`src/rtl/ax_sat_accum_pkg.sv`:
```
// Shared definitions for the a*x multiplier stage and the saturating accumulator:
// data width, saturation rails and the accumulator state encoding.
package ax_sat_accum_pkg;

  localparam int unsigned DATA_W = 32;

  localparam logic [DATA_W-1:0] POS_MAX = 32'h7FFF_FFFF;
  localparam logic [DATA_W-1:0] NEG_MAX = 32'h8000_0000;

  typedef enum logic [1:0] {
    IDLE = 2'd0,
    ACC  = 2'd1,
    DONE = 2'd2
  } state_t;

endpackage

```
`src/rtl/ax_sat_accum_sat_add32.sv`:
```
// Combinational two's-complement add that clamps to POS_MAX/NEG_MAX on overflow;
// ovf flags that the clamp was applied.
module sat_add32
  import ax_sat_accum_pkg::*;
(
  input  logic [DATA_W-1:0] a,
  input  logic [DATA_W-1:0] b,
  output logic [DATA_W-1:0] y,
  output logic              ovf
);

  logic [DATA_W:0] sum;

  // One guard bit: the top two bits disagree exactly when the result left the 32-bit range.
  always_comb begin
    sum = {a[DATA_W-1], a} + {b[DATA_W-1], b};
    ovf = sum[DATA_W] != sum[DATA_W-1];
    if (ovf) begin
      y = sum[DATA_W] ? NEG_MAX : POS_MAX;
    end else begin
      y = sum[DATA_W-1:0];
    end
  end

endmodule

```
`src/rtl/ax_sat_accum.sv`:
```
// Accumulates N_TERMS saturated products per group and hands out one saturated sum.
// Optional sticky clamp flag on out_sat when AX_ACC_SATFLAG_EN is defined.
module ax_sat_accum
  import ax_sat_accum_pkg::*;
#(
  parameter int unsigned N_TERMS = 4,
  parameter int unsigned CNT_W   = 8
) (
  input  logic              clk,
  input  logic              rst_n,
  input  logic              in_valid,
  output logic              in_ready,
  input  logic [DATA_W-1:0] in_data,
  output logic              out_valid,
  input  logic              out_ready,
  output logic [DATA_W-1:0] out_data
`ifdef AX_ACC_SATFLAG_EN
  ,
  output logic              out_sat
`endif
);

  state_t            state, state_nxt;
  logic [DATA_W-1:0] acc, acc_nxt;
  logic [CNT_W-1:0]  cnt, cnt_nxt;
  logic [DATA_W-1:0] sum_c;
  logic              ovf_c;
  logic              accept_c;

  sat_add32 u_sat_add (
    .a   (acc),
    .b   (in_data),
    .y   (sum_c),
    .ovf (ovf_c)
  );

`ifdef AX_ACC_SATFLAG_EN
  logic sat_nxt;
`else
  logic unused_ovf;
  assign unused_ovf = ovf_c;
`endif

  // in_ready is registered from state, so accepts never depend on out_ready.
  assign accept_c = in_valid && in_ready;
  assign out_data = acc;

  always_comb begin
    state_nxt = state;
    acc_nxt   = acc;
    cnt_nxt   = cnt;
`ifdef AX_ACC_SATFLAG_EN
    sat_nxt   = out_sat;
`endif
    case (state)
      IDLE, ACC: begin
        if (accept_c) begin
          acc_nxt   = sum_c;
          cnt_nxt   = cnt + CNT_W'(1);
`ifdef AX_ACC_SATFLAG_EN
          sat_nxt   = out_sat | ovf_c;
`endif
          state_nxt = (cnt_nxt == CNT_W'(N_TERMS)) ? DONE : ACC;
        end
      end
      DONE: begin
        if (out_ready) begin
          state_nxt = IDLE;
          acc_nxt   = '0;
          cnt_nxt   = '0;
`ifdef AX_ACC_SATFLAG_EN
          sat_nxt   = 1'b0;
`endif
        end
      end
      default: begin
        state_nxt = IDLE;
        acc_nxt   = '0;
        cnt_nxt   = '0;
      end
    endcase
  end

  always_ff @(posedge clk) begin
    if (!rst_n) begin
      state     <= IDLE;
      acc       <= '0;
      cnt       <= '0;
      in_ready  <= 1'b0;
      out_valid <= 1'b0;
`ifdef AX_ACC_SATFLAG_EN
      out_sat   <= 1'b0;
`endif
    end else begin
      state     <= state_nxt;
      acc       <= acc_nxt;
      cnt       <= cnt_nxt;
      in_ready  <= (state_nxt != DONE);
      out_valid <= (state_nxt == DONE);
`ifdef AX_ACC_SATFLAG_EN
      out_sat   <= sat_nxt;
`endif
    end
  end

endmodule
```
`config.mk`:
```
export PLATFORM = asap7
export DESIGN_NAME = ax_sat_accum
export DESIGN_NICKNAME = d
export VERILOG_FILES = /design/src/rtl/ax_sat_accum_pkg.sv /design/src/rtl/ax_sat_accum_sat_add32.sv /design/src/rtl/ax_sat_accum.sv
export SDC_FILE = /design/constraint.sdc
export NUM_CORES = 1
export LEC_CHECK = 0
export BUFFER_PORTS_ARGS = -buffer_cell BUFx2_ASAP7_75t_R
export CAP_MARGIN = 40
export CORE_MARGIN = 2
export CORE_UTILIZATION = 55
export CORNER = WC
export CTS_BUF_LIST = BUFx16f_ASAP7_75t_R
export DETAILED_ROUTE_END_ITERATION = 7
export PLACE_DENSITY = 0.82
export SYNTH_ARGS = -nofsm -noshare
export SYNTH_HDL_FRONTEND = slang
export SYNTH_HIERARCHICAL = 1
export SYNTH_MINIMUM_KEEP_SIZE = 0
export SYNTH_SLANG_ARGS = --single-unit
```
`constraint.sdc`:
```
# times in ps, capacitances in fF
create_clock -name clk -period 1070 [get_ports clk]
set_input_delay 0 -clock clk [delete_from_list [all_inputs] [get_ports clk]]
set_output_delay 0 -clock clk [all_outputs]
set_load 3 [all_outputs]
```
==> reports/qor.csv, run 1 <==
metric,value,unit
Critical-path top delay cell,NAND2x1,
Routed wire per std cell,2.158,um
Clock Path Buffers,2,
vias per cell,7.941,
clock-pin slew on the worst setup and hold paths,17,ps
CP max FO,18,
hold_buf cts,0,
wl on M2,565,um
"Period Utilization, post-route",90.30,%
grt total ovfl,0,
relative slew slack,29.03,%
Final Hold Fails,0,
Clock Latency Late Sink,57,ps
crit path buf inv count,1,
core footprint,124.9,um2
DP Wirelength,1.202,mm
Sequential Power Share,25.6,%
first drt pass iteration count,4,
I/O Pins,70,
starting density of the core,56.90,%
Die X,15.37,um
Sw Ratio,33.33,%
Routed Antenna Nets,0,
vias in the first global route,5209,
H-tree depth reported by CTS,2,
first-pass GRT wire length,2.473,mm
crit path launch type,flip-flop,
"Avg Cell Area, Syn",0.1175,um2
Placer Congestion,0.5604,
Fillers,705,
register area,12.54,um2
Mapped Cells,605,
Post-CTS Setup Bufs,0,
PwrDens,2237,mW/mm2
drt total wl,1.534,mm
CTS buffer count,5,
"most common cell after layout, fill and taps aside",BUFx2,
CP arrival,1001,ps
Crit. End Element,flip-flop,
Routed M4 length,149,um
DRC violations left,0,
NetSw,0.05681,mW
Antenna diodes,0,
Leak Pwr,923.6,nW
maximum operating frequency,1035,MHz
PortBufs,69,
clk root buf,BUFx16f,
area of the multi-input gates,51.13,um2
Synthesized Nets,643,
Comb power frac,47.5,%
placed cell area,74.15,um2
maxcap violations,0,
TritonCTS clock tree,done,
Clock Skews,3.806,ps
most frequent cells in the layout,"BUFx2, INVx1, AO21x1",
worst vdd ir,1511,uV
Clk pwr share,26.9,%
"slowest stage delay, CP",160,ps
Slew Limit Fails,0,
CTS sink count,43,
final setup fails,0,
Rows,41,
Worst Path Required,1105,ps
Final nets,666,
largest net degree at the start of global routing,43,
WL M3,761,um
vias,5646,
HP Class,in2reg,
largest delay contributor family on the critical path,simple AND/OR/NAND/NOR gates,
initial DRC count,107,
share of cells above drive strength 1,46.58,%
run status,"finished, final reports clean",
GRT Total Usage,7.792,%
Cell Int Power,0.1127,mW
CP Cell Sequence,INVx1 > XOR2x2 > OA211x2 > AO211x2 > AND2x2 > AO211x2 > AND5x1 > OR2x2 > FAx1 > NAND2x1 > AND2x2 > OA211x2 > AO221x1 > AO32x1,
RSZ-0062 raised after global routing,no,
setup total negative slack,0,ps
Final min period,966.2,ps
"Design Area, Final",76.18,um2
Post-CTS Resized,0,
Die ar.,236.2,um2
Crit Path Class,reg2reg,
chip height,15.37,um
Mapped Area,71.09,um2
area grow syn2layout,7.158,%
slew at the pin closest to its max-slew limit,227.1,ps
Yosys warning count,33,
final cells by class:
cell class,instances,share of cell area (%)
Clock inverter,2,0.1340
Clock buffer,6,2.526
Tap cell,82,3.139
Multi-Input combinational cell,444,67.12
Timing Repair Buffer,74,7.081
Inverter,60,3.541
Sequential cell,43,16.46
worst reg2reg max path: cells and delay by family (launching register included):
| family | cells | stage delay (ps) |
|---|---|---|
| AO/OA/AOI/OAI | 6 | 253 |
| XOR/XNOR | 1 | 69 |
| adder cells (fa/ha/maj) | 1 | 154 |
| buffers and inverters | 1 | 39 |
| flip-flops | 1 | 72 |
| AND/OR/NAND/NOR | 5 | 356 |
layer usage:
metal	vias to the layer above	share of wire (%)	global-route usage (%)
M3	342	50	16.22
M2	3037	37	17.04
M1	2216	-	-
M5	0	3.8	2.083
M4	51	9.7	2.303
M7	-	0	0
M6	0	0	0
power groups by stage:
stage | clock network (mW) | registers [mW] | logic, mW
final | 0.0458 | 0.0436 | 0.0810
after global routing | 0.0474 | 0.0437 | 0.0847
after CTS | 0.0462 | 0.0436 | 0.0807
after detailed placement | 0 | 0.0446 | 0.0804
after global placement | 0 | 0.0445 | 0.0797
after floorplan | 0 | 0.0445 | 0.0709
metrics by stage:
stage | hold slack [ps] | instances | setup WS, ps | power, mW | util [%]
after detailed placement | 91.86 | 703 | 107.6 | 0.1250 | 59.35
after global placement | 91.40 | 703 | 124.4 | 0.1242 | 59.35
final | 33.84 | 711 | 103.8 | 0.1704 | 60.98
after floorplan | 41.98 | 605 | 227.2 | 0.1154 | -
after global routing | 34.71 | 711 | 66.16 | 0.1758 | 60.98
after CTS | 33.82 | 711 | 103.6 | 0.1705 | 60.98
path summary, 6_finish.rpt:
check | from | endpoint | slack (ps) | cells past startpoint
max | out_data[4] | out_data[30] | 104 | 14
min | in_valid | state[0] | 34 | 4
max reg2reg | out_data[4] | out_data[30] | 104 | 14
min reg2reg | cnt[3] | cnt[3] | 93 | 1
registers in the layout, summed over array words and instances, names as in the netlist:
| name | cells |
|---|---|
| out_valid | 1 |
| in_ready | 1 |
| state | 1 |
| cnt | 8 |
| out_data | 32 |
No activity file was read; power rests on OpenSTA's default activity.
==> run 2: changes to the inputs <==
- CORE_ASPECT_RATIO: unset -> 1.5
==> run 2 against run 1 <==
  * Clock power fell by 11%
  * Sequential cell count did not move
  * Clock skew down 0.092 ps
  * Clock-buffer cell count decreased by 1
  * Die area rose by 0.78%
  * Power is 2.7% lower
  * Maximum frequency increased by 7.2%
  * Register-to-register slack gained 65 ps
  * First-iteration DRC count rose by 46%
  * Via count grew 1.9%
  * Non-clock buffer count is 1 higher
  * Highest routed layer unchanged
==> reports/qor.csv, run 2 (synthesized netlist as in run 1, its figures left out) <==
metric,value,unit
run status,"finished, final reports clean",
Clock Skews,3.714,ps
hold_buf cts,0,
maxcap violations,0,
register area,12.54,um2
drt total wl,1.599,mm
Total Power,0.1659,mW
Crit. End Element,flip-flop,
grt total ovfl,0,
"Period Utilization, post-route",84.26,%
"non-filler cells, final",729,
first drt pass iteration count,4,
Clock Path Buffers,2,
Final min period,901.6,ps
Placer Congestion,0.5888,
GRT Total Usage,7.820,%
PortBufs,69,
worst vdd ir,999.9,uV
share of cells above drive strength 1,46.74,%
initial DRC count,156,
Worst Path Required,1105,ps
clock-pin slew on the worst setup and hold paths,16,ps
HP Class,in2reg,
vias per cell,7.890,
GR M4 Demand/Resource,2.147,%
slew at the pin closest to its max-slew limit,212.8,ps
largest net degree at the start of global routing,43,
CP arrival,936,ps
Fillers,692,
starting density of the core,57.36,%
Final nets,667,
Largest register FFs,32,
Post-CTS Setup Bufs,0,
CTS sink count,43,
vias in the first global route,5438,
first-pass GRT wire length,2.543,mm
most frequent cells in the layout,"BUFx2, INVx1, AO21x1",
relative slew slack,33.49,%
"most common cell after layout, fill and taps aside",BUFx2,
area grow syn2layout,7.568,%
WL M3,873,um
Final Hold Fails,0,
Antenna diodes,0,
PwrDens,2169,mW/mm2
Crit Path Class,reg2reg,
Slew Limit Fails,0,
H-tree depth reported by CTS,2,
Routed M4 length,127,um
Routed wire per std cell,2.193,um
DP Wirelength,1.238,mm
wl on M2,510,um
clk root buf,BUFx16f,
Die ar.,238.1,um2
Die X,13.28,um
DP Cell Count,722,
chip height,17.92,um
final core occ,61.71,%
r2r setup slk,168,ps
dpl ws,176.4,ps
setup total negative slack,0,ps
Post-CTS Resized,0,
Routed Antenna Nets,0,
crit path launch type,flip-flop,
area of the multi-input gates,51.13,um2
core footprint,123.9,um2
M2 Track Usage GR,14.21,%
DRC violations left,0,
CP max FO,16,
Clock Latency Late Sink,57,ps
GR peak layer,M3,
fin worst setup slack,168.4,ps
Leak Pwr,917.9,nW
vias,5752,
maximum operating frequency,1109,MHz
RSZ-0062 raised after global routing,no,
I/O Pins,70,
M3 usage,18.06,%
final setup fails,0,
Rows,50,
TritonCTS clock tree,done,
CTS buffer count,5,
[run 2: cell types whose count changed in the layout (fill, tap and decap cells not counted)]
cell     before  now
BUFx16f       6    5
BUFx2        74   75
INVx1        58   57
INVx2         3    4
[run 2: worst max-delay path, stage by stage, from the launching register on]
cell,delay (ps)
DFFHQNx1,72
INVx1,39
XOR2x2,69
OA211x2,50
AO211x2,45
AND2x2,42
AO211x2,52
AND5x1,58
OR2x2,32
FAx1,137
NOR2x1,98
BUFx2,95
OA21x2,52
AO32x1,35
[run 2: per-stage QoR]
| step | hold WS [ps] | area, um2 |
|---|---|---|
| global placement | 91.22 | 74.75 |
| detailed placement | 92.43 | 74.75 |
| floorplan | 41.98 | 71.09 |
| global route | 35.09 | 76.47 |
| finish | 31.45 | 76.47 |
| CTS | 30.34 | 76.47 |
[run 2: cell type report]
class | count | share of cell area (%)
well taps | 100 | 3.813
clock buffers | 5 | 2.097
clock inverters | 2 | 0.1525
flip-flops and latches | 43 | 16.40
inverters | 60 | 3.527
repair buffers | 75 | 7.150
multi-input cells | 444 | 66.86
[run 2: final timing paths]
kind / start / to / cells past startpoint
worst min-delay path: out_ready / out_valid / 5
worst max register to register: out_data[4] / out_data[2] / 13
worst max-delay path: out_data[4] / out_data[2] / 13
worst min register to register: cnt[3] / cnt[3] / 1
[run 2: per-layer routing]
metal | share of wire (%) | vias to the layer above
M1 | - | 2217
M2 | 32 | 3109
M3 | 55 | 354
M4 | 7.9 | 72
M5 | 5.4 | 0
M6 | 0 | 0
M7 | 0 | -
[run 2: where the power goes]
part           switching (mW)  total, mW  internal (mW)
registers             0.00102     0.0436         0.0425
clock network          0.0153     0.0409         0.0256
logic                  0.0408     0.0813         0.0397
==> run 3: changes to the inputs <==
- clock period: 1070 -> 830 ps (I/O delays scaled with it)
==> run 3 against run 2 <==
  * Worst hold slack improved by 2.1 ps
  * Via count rose by 5.7%
  * Clock skew fell by 0.18 ps
  * Non-clock buffer count rose by 76
  * Core utilization rose by 4.9 points
  * Maximum frequency rose by 11%
  * First-iteration DRC count fell by 0.64%
  * Critical path depth rose by 4
  * Design area rose by 8.0%
  * Largest power group unchanged
  * Highest routed layer unchanged
==> reports/qor.csv, run 3 (synthesized netlist as in run 1, its figures left out) <==
metric,value,unit
area grow syn2layout,16.14,%
DRC violations left,0,
Final min period,809.4,ps
Clock Path Buffers,2,
maximum operating frequency,1235,MHz
r2r setup slk,21,ps
vias in the first global route,5729,
WHS,33.57,ps
share of cells above drive strength 1,53.82,%
relative slew slack,35.65,%
placed cell area,80.22,um2
Crit Path Class,reg2reg,
Min-Delay Path Depth,5,
I/O Pins,70,
slew at the pin closest to its max-slew limit,205.9,ps
chip height,17.92,um
Routed Antenna Nets,0,
first-pass GRT wire length,2.673,mm
Crit. End Element,flip-flop,
CP max FO,7,
Leak Pwr,1052,nW
most frequent cells in the layout,"BUFx2, AO21x1, AND2x2",
PwrDens,2821,mW/mm2
initial DRC count,155,
Routed wire per std cell,2.072,um
starting density of the core,57.36,%
vias per cell,7.542,
setup total negative slack,0,ps
crit path buf inv count,4,
clock-pin slew on the worst setup and hold paths,17,ps
run status,"finished, final reports clean",
PortBufs,69,
"Design Area, Final",82.57,um2
core footprint,123.9,um2
Largest register FFs,32,
Final Hold Fails,0,
CTS buffer count,5,
maxcap violations,0,
hold_buf cts,0,
"slowest stage delay, CP",105,ps
final core occ,66.62,%
CP arrival,845,ps
worst vdd ir,1474,uV
hold path endpoint,out_valid,
vias,6079,
HP Class,in2reg,
Placer Congestion,0.6049,
R2R depth,17,
Antenna diodes,0,
Worst Path Required,865,ps
first drt pass iteration count,4,
"most common cell after layout, fill and taps aside",BUFx2,
DP Wirelength,1.349,mm
CP Cell Sequence,INVx1 > AO21x1 > AO221x1 > OA211x2 > OR3x1 > AO211x2 > AND5x1 > OR2x2 > FAx1 > BUFx3 > BUFx3 > INVx1 > OR2x2 > AOI221x1 > NOR2x1 > AND4x1 > AO32x1,
Slew Limit Fails,0,
worst r2r src,out_data[23],
drt total wl,1.670,mm
CTS sink count,43,
GRT Total Usage,8.243,%
clk root buf,BUFx16f,
Die X,13.28,um
largest net degree at the start of global routing,43,
largest delay contributor family on the critical path,compound AO/OA/AOI/OAI gates,
FF-to-FF End,out_data[28],
TritonCTS clock tree,done,
min-delay src,out_ready,
Final nets,743,
crit path launch type,flip-flop,
H-tree depth reported by CTS,2,
Die ar.,238.1,um2
"Period Utilization, post-route",97.52,%
final setup fails,0,
Rows,50,
grt total ovfl,0,
Clock Latency Late Sink,57,ps
Clock Skews,3.532,ps
Critical-path top delay cell,FAx1,
## run 3: repair_timing
action                                  CTS  global route
setup buffers                             3             1
gates cloned                              0             0
endpoints found under the setup margin   29             3
resized for setup                         0             1
pin swaps                                 1             1
## run 3: worst reg2reg max path, stage by stage (launching register included)
cell,delay (ps)
DFFHQNx1,72
INVx1,23
AO21x1,46
AO221x1,46
OA211x2,60
OR3x1,48
AO211x2,38
AND5x1,34
OR2x2,40
FAx1,105
BUFx3,42
BUFx3,37
INVx1,27
OR2x2,38
AOI221x1,25
NOR2x1,21
AND4x1,49
AO32x1,39
## run 3: per-stage QoR
stage	power [mW]	instances	worst slack, ps
after global placement	0.1710	794	-20.12
final	0.2329	806	20.59
after global routing	0.2391	806	-0.2419
after CTS	0.2323	805	23.07
after detailed placement	0.1723	794	-39.77
after floorplan	0.1488	605	-0.7366
## run 3: area by class of cell
class / instances / area (um2)
Clock buffer: 6 / 1.925
Multi-Input combinational cell: 444 / 51.13
Clock inverter: 2 / 0.1021
Fill cell: 710 / 41.36
Sequential cell: 43 / 12.54
Inverter: 60 / 2.843
Tap cell: 100 / 2.916
Timing Repair Buffer: 151 / 11.11
## run 3: worst max path at each step
stage	startpoint	end	cells past startpoint
2_1_floorplan	out_data[5]	out_data[26]	15
3_3_place_gp	out_data[11]	out_data[28]	16
3_5_place_dp	out_data[11]	out_data[27]	15
4_1_cts	out_data[21]	out_data[28]	17
5_1_grt	out_data[3]	out_data[28]	17
6_report	out_data[23]	out_data[28]	17
## run 3: routing by layer
metal | track usage [%] | routed length, um | vias to the layer above
M1 | - | - | 2370
M2 | 14.81 | 522 | 3243
M3 | 20.03 | 941 | 390
M4 | 1.849 | 132 | 76
M5 | 2.520 | 73 | 0
M6 | 0 | 0 | 0
M7 | 0 | 0 | -
## run 3: power by group
group | internal (mW) | leakage, nW | total [mW] | switching (mW)
Sequential | 0.0547 | 114 | 0.0564 | 0.00156
Combinational | 0.0599 | 895 | 0.117 | 0.0562
Clock | 0.0393 | 43.5 | 0.0595 | 0.0202
Total | 0.154 | 1050 | 0.233 | 0.0780
